`src/rtl/noc_pkg.sv`:
```
// noc_pkg: shared packet type, field positions and field-extraction helpers
package noc_pkg;
  localparam int PKT_WIDTH = 33;
  localparam int DEST_MSB = 32;
  localparam int DEST_LSB = 29;
  localparam int SRC_MSB = 28;
  localparam int SRC_LSB = 25;
  localparam int PAYLOAD_MSB = 24;
  localparam int PAYLOAD_LSB = 0;
  typedef logic [PKT_WIDTH-1:0] packet_t;
  function automatic logic [DEST_MSB-DEST_LSB:0] pkt_dest(input packet_t p);
    return p[DEST_MSB:DEST_LSB];
  endfunction
  function automatic logic [SRC_MSB-SRC_LSB:0] pkt_src(input packet_t p);
    return p[SRC_MSB:SRC_LSB];
  endfunction
  function automatic logic [PAYLOAD_MSB-PAYLOAD_LSB:0] pkt_payload(input packet_t p);
    return p[PAYLOAD_MSB:PAYLOAD_LSB];
  endfunction
endpackage

```
`src/rtl/sync_fifo.sv`:
```
// sync_fifo: pointer-based FIFO storage; caller guarantees push only when not full, pop only when not empty
module sync_fifo #(
  parameter int WIDTH = 33,
  parameter int DEPTH = 4
) (
  input  logic                       clk,
  input  logic                       rst,
  input  logic                       push,
  input  logic                       pop,
  input  logic [WIDTH-1:0]           wdata,
  output logic [WIDTH-1:0]           rdata,
  output logic [$clog2(DEPTH+1)-1:0] count,
  output logic                       full,
  output logic                       empty
);
  localparam int AW = $clog2(DEPTH);
  localparam int CW = $clog2(DEPTH+1);
  logic [WIDTH-1:0] mem_q [DEPTH];
  logic [AW-1:0] wr_ptr_q, wr_ptr_d, rd_ptr_q, rd_ptr_d;
  logic [CW-1:0] count_q, count_d;
  always_comb begin
    wr_ptr_d = wr_ptr_q + AW'(push);
    rd_ptr_d = rd_ptr_q + AW'(pop);
    count_d = count_q + CW'(push) - CW'(pop);
  end
  always_ff @(posedge clk or posedge rst) begin
    if (rst) begin
      wr_ptr_q <= '0;
      rd_ptr_q <= '0;
      count_q <= '0;
    end else begin
      wr_ptr_q <= wr_ptr_d;
      rd_ptr_q <= rd_ptr_d;
      count_q <= count_d;
    end
  end
  always_ff @(posedge clk) if (push) mem_q[wr_ptr_q] <= wdata;
  assign rdata = mem_q[rd_ptr_q];
  assign count = count_q;
  assign full = count_q == CW'(DEPTH);
  assign empty = count_q == '0;
endmodule

```
`src/rtl/packet_egress_buffer.sv`:
```
// packet_egress_buffer: FIFO-buffered egress stage sending under credit flow control
// with a registered output, sent-packet counter and sticky credit-overflow flag.
module packet_egress_buffer
  import noc_pkg::*;
#(
  parameter int WIDTH = PKT_WIDTH,
  parameter int DEPTH = 4,
  parameter int CREDITS = 4,
  parameter int CNT_W = 16
) (
  input  logic                         clk,
  input  logic                         rst,
  input  logic                         in_valid,
  output logic                         in_ready,
  input  logic [WIDTH-1:0]             in_data,
  output logic                         out_valid,
  output logic [WIDTH-1:0]             out_data,
  input  logic                         credit_return,
  output logic [$clog2(CREDITS+1)-1:0] credits,
  output logic [$clog2(DEPTH+1)-1:0]   occupancy,
  output logic [CNT_W-1:0]             pkt_sent,
  output logic                         err_credit
);
  localparam int CW = $clog2(CREDITS+1);
  logic push, pop, full, empty, ovf;
  logic [WIDTH-1:0] head;
  logic [CW-1:0] credits_q, credits_d;
  logic [CNT_W-1:0] pkt_sent_q, pkt_sent_d;
  logic out_valid_q, err_q;
  logic [WIDTH-1:0] out_data_q, out_data_d;
  sync_fifo #(.WIDTH(WIDTH), .DEPTH(DEPTH)) u_fifo (
    .clk(clk), .rst(rst), .push(push), .pop(pop), .wdata(in_data),
    .rdata(head), .count(occupancy), .full(full), .empty(empty)
  );
  // Both handshake decisions use registered state only: a pop never frees space for a same-edge push.
  assign in_ready = !full;
  assign push = in_valid && !full;
  assign pop = !empty && credits_q != '0;
  always_comb begin
    ovf = credit_return && credits_q == CW'(CREDITS) && !pop;
    credits_d = ovf ? credits_q : credits_q - CW'(pop) + CW'(credit_return);
    pkt_sent_d = pkt_sent_q + CNT_W'(pop);
    out_data_d = pop ? head : out_data_q;
  end
  always_ff @(posedge clk or posedge rst) begin
    if (rst) begin
      credits_q <= CW'(CREDITS);
      pkt_sent_q <= '0;
      out_valid_q <= 1'b0;
      out_data_q <= '0;
      err_q <= 1'b0;
    end else begin
      credits_q <= credits_d;
      pkt_sent_q <= pkt_sent_d;
      out_valid_q <= pop;
      out_data_q <= out_data_d;
      err_q <= err_q || ovf;
    end
  end
  assign credits = credits_q;
  assign pkt_sent = pkt_sent_q;
  assign out_valid = out_valid_q;
  assign out_data = out_data_q;
  assign err_credit = err_q;
endmodule

```
`config.mk`:
```
export PLATFORM = ihp-sg13g2
export DESIGN_NAME = packet_egress_buffer
export DESIGN_NICKNAME = d
export VERILOG_FILES = /design/src/rtl/noc_pkg.sv /design/src/rtl/sync_fifo.sv /design/src/rtl/packet_egress_buffer.sv
export SDC_FILE = /design/constraint.sdc
export NUM_CORES = 1
export LEC_CHECK = 0
export BUFFER_PORTS_ARGS = -buffer_cell sg13g2_buf_4
export CAP_MARGIN = 30
export CORE_MARGIN = 24
export CORE_UTILIZATION = 61
export CTS_BUF_LIST = sg13g2_buf_4 sg13g2_buf_8
export DETAILED_ROUTE_END_ITERATION = 16
export PLACE_DENSITY = 0.85
export SKIP_CTS_REPAIR_TIMING = 1
export SLEW_MARGIN = 20
export SYNTH_ARGS = -nofsm -noshare
export SYNTH_HDL_FRONTEND = slang
export SYNTH_SLANG_ARGS = --single-unit
```
`constraint.sdc`:
```
create_clock -name clk -period 3.7 [get_ports clk]
set_input_delay 0.555 -clock clk [delete_from_list [all_inputs] [get_ports clk]]
set_output_delay 0.555 -clock clk [all_outputs]
set_load 0.05 [all_outputs]
```
==> out/results.txt <==
Ys Warns - 1
Final setup fails - 0
Post-synthesis sequential area ratio - 0.6152
CP Max Fanout - 8
Leak pwr - 527.5 nW
Worst Clk Skew - 0.008070 ns
Syn_area_per_cell - 29.05 µm²
CTS buffer count - 49
Slew at the pin closest to its max-slew limit - 0.3778 ns
Die ar. - 42740 µm²
Die W - 206.7 µm
Port bufs - 94
Unrepaired setup endpoints after global routing - false
Hold Crit Class - register to register
Max Clock Freq - 578.1 MHz
Maximum buffer depth of the clock tree - 3
Wire length on Metal2 - 14.41 mm
Final worst slack - 1.970 ns
First-pass iteration count of the detailed router - 5
Metal4 WL - 208 µm
FF+latch area - 9455 µm²
Post-layout instance area - 18600 µm²
Int Pwr - 6.787 mW
Largest net degree at the start of global routing - 17
Starting Density - 0.6261
Slew margin rel. - 0.8493
Power per cell area - 483.0 nW/µm²
Peak VDD IR - 9795 µV
First-pass GRT wire length - 39.63 mm
Most frequent cells in the layout - 193 x dfrbpq_1, 168 x mux2_1, 132 x tiehi, 94 x buf_4, 49 x buf_8
Die height - 206.7 µm
Global route overflow - 0
Comb pwr share - 0.309
Final ANT Viol Nets - 0
Worst-path clk slew - 0.03 ns
Wire per inst - 31.21 µm
Max-fanout violation count - 1
Final worst path period share - 0.4675
I/O pin total - 95
Mapped Area - 15370 µm²
Part of the power in the clock network - 0.171
Dpl cell area - 17440 µm²
Max Cap Violations - 0
Crit end category - register
Via count - 4897
Failing checks - max-fanout violations
Core area - 24550 µm²
Crit start category - register
Crit path kind - register to register
Detailed Place HPWL - 19.28 mm
Cells after DPL - 764
Gr usage total - 0.08112
N_diodes - 0
Via density - 6.016
Main combinational cell family by area after synthesis - multiplexers
Outcome - complete, but fails checks
Antenna violations before repair - 0
# nets final - 852
# rows - 41
Seq pwr share - 0.519
Fraction of layout cells with a size suffix above 1 - 0.1806
Net Switching - 2.198 mW
# DRC - 0
CTS tree - done
Cells after Synth - 529
Final Max Slew Viols - 0
Compound-gate portion of the synthesized area - 0.008497
Worst slack, placed - 1.668 ns
Xor/xnor cell area share of the yosys netlist - 0.02172
GP Congestion - 0.5464
Tap Count - 0
Final std cells w/o fill - 814
Clk Latency, worst-skew pair - 0.31 ns
Fin crit period - 1.730 ns
CTS Sinks - 193
Area share of and/or/nand/nor cells after synthesis - 0.03353
Sum Neg Setup Slack - 0 ns
WP data required - 3.89 ns
Distinct cells, synth - 32
Switching Share - 0.2446
Total wire length after detailed routing - 25.40 mm
Vias in the first global route - 5469
Post-synthesis mux area share - 0.2801
Synth-to-layout area growth - 21.02%
Initial drt markers - 223
Synthesized flop and latch total - 193
CTS H-tree lvls - 5
Root buf cell - buf_8
Filler cells - 916
Fin. Hold Viols - 0
Area taken by multi-input logic gates - 5285 µm²
Metal3 wire len - 10.78 mm
Worst Path Arrival - 1.92 ns
Commonest non-fill, non-tap cell in the layout - dfrbpq_1
[metal layers]
| metal | part of all wire | global-route usage | vias up |
|---|---|---|---|
| Metal1 | - | - | 2556 |
| Metal2 | 0.57 | 0.2080 | 2286 |
| Metal3 | 0.42 | 0.1249 | 55 |
| Metal4 | 0.0082 | 0.0003122 | 0 |
| Metal5 | 0 | 0 | - |
[Yosys cell counts]
master | number | area, µm²
o21ai_1 | 4 | 36.29
nand3_1 | 10 | 90.72
buf_4 | 1 | 14.52
nand4_1 | 8 | 87.09
mux4_1 | 33 | 1257
xnor2_1 | 19 | 275.8
and4_1 | 1 | 14.52
and2_1 | 3 | 27.22
mux2_1 | 168 | 3048
nand2b_1 | 1 | 9.072
buf_2 | 12 | 108.9
a221oi_1 | 1 | 14.52
a22oi_1 | 1 | 10.85
nand2_1 | 10 | 72.58
nor2_2 | 2 | 21.77
buf_8 | 13 | 306.6
dfrbpq_1 | 193 | 9455
a21o_1 | 1 | 12.70
tiehi | 1 | 7.258
and3_1 | 3 | 38.10
nor3_1 | 7 | 63.50
a21oi_2 | 2 | 29.03
nor2b_1 | 2 | 18.14
nor4_1 | 2 | 21.77
nand3b_1 | 1 | 12.70
buf_16 | 2 | 90.72
xor2_1 | 4 | 58.06
inv_1 | 8 | 43.55
buf_1 | 8 | 58.06
nor2_1 | 4 | 29.03
or2_1 | 1 | 9.072
a21oi_1 | 3 | 27.22
[registers in the layout (all words and copies together), names as in the netlist]
name,flops
out_valid,1
u_fifo.rd_ptr_q,2
err_credit,1
u_fifo.mem_q,132
credits,3
u_fifo.wr_ptr_q,2
pkt_sent,16
u_fifo.count,3
out_data,33
[final cells by class]
cell class                      instances  area share
Multi-Input combinational cell        291      0.2841
Clock buffer                           49     0.06213
Clock inverter                          1   0.0002926
Inverter                                8    0.002341
Tie cell                              132     0.05150
Sequential cell                       193      0.5083
Timing Repair Buffer                  140     0.09130
[stage by stage]
step	total power, mW	utilization	hold WS, ns
final	8.985	0.7577	0.2826
after global routing	9.343	0.7577	0.2923
after CTS	9.028	0.7577	0.2859
after detailed placement	7.474	0.7104	0.2782
after global placement	7.376	0.7104	0.2768
after floorplan	6.809	-	0.2906
[worst max-delay path, stage by stage, from the launching register on]
cell and delay (ns):
dfrbpq_1 0.24, nor2_1 0.11, a21oi_2 0.17, and2_1 0.18
buf_1 0.21, buf_1 0.27, buf_1 0.22, mux2_1 0.20
[final timing paths]
path,from,endpoint,slack (ns),cells past startpoint
min in group asynchronous,rst,out_data[9]$_DFFE_PP0P_,0.54,2
max in group asynchronous,rst,u_fifo.rd_ptr_q[0]$_DFF_PP0_,2.32,5
worst max register to register,u_fifo.count[1]$_DFF_PP0_,u_fifo.mem_q[1][27]$_DFFE_PP_,1.97,7
worst min-delay path,pkt_sent[15]$_DFF_PP0_,pkt_sent[15]$_DFF_PP0_,0.28,1
worst min register to register,pkt_sent[15]$_DFF_PP0_,pkt_sent[15]$_DFF_PP0_,0.28,1
worst max-delay path,u_fifo.count[1]$_DFF_PP0_,u_fifo.mem_q[1][27]$_DFFE_PP_,1.97,7
[power by group through the flow]
stage | sequential, mW | clock (mW) | combinational, mW
floorplan | 4.91 | 0 | 1.90
global placement | 4.65 | 0 | 2.73
detailed placement | 4.69 | 0 | 2.78
CTS | 4.67 | 1.55 | 2.81
global route | 4.75 | 1.63 | 2.97
finish | 4.66 | 1.54 | 2.78
[kinds of logic after synthesis]
family | count (synthesis)
flip-flops | 193
AND/OR/NAND/NOR | 55
multiplexers | 201
XOR/XNOR | 23
AO/OA/AOI/OAI | 12
other | 1
buffers and inverters | 44
Note: power is estimated with default switching activity, not from simulation.
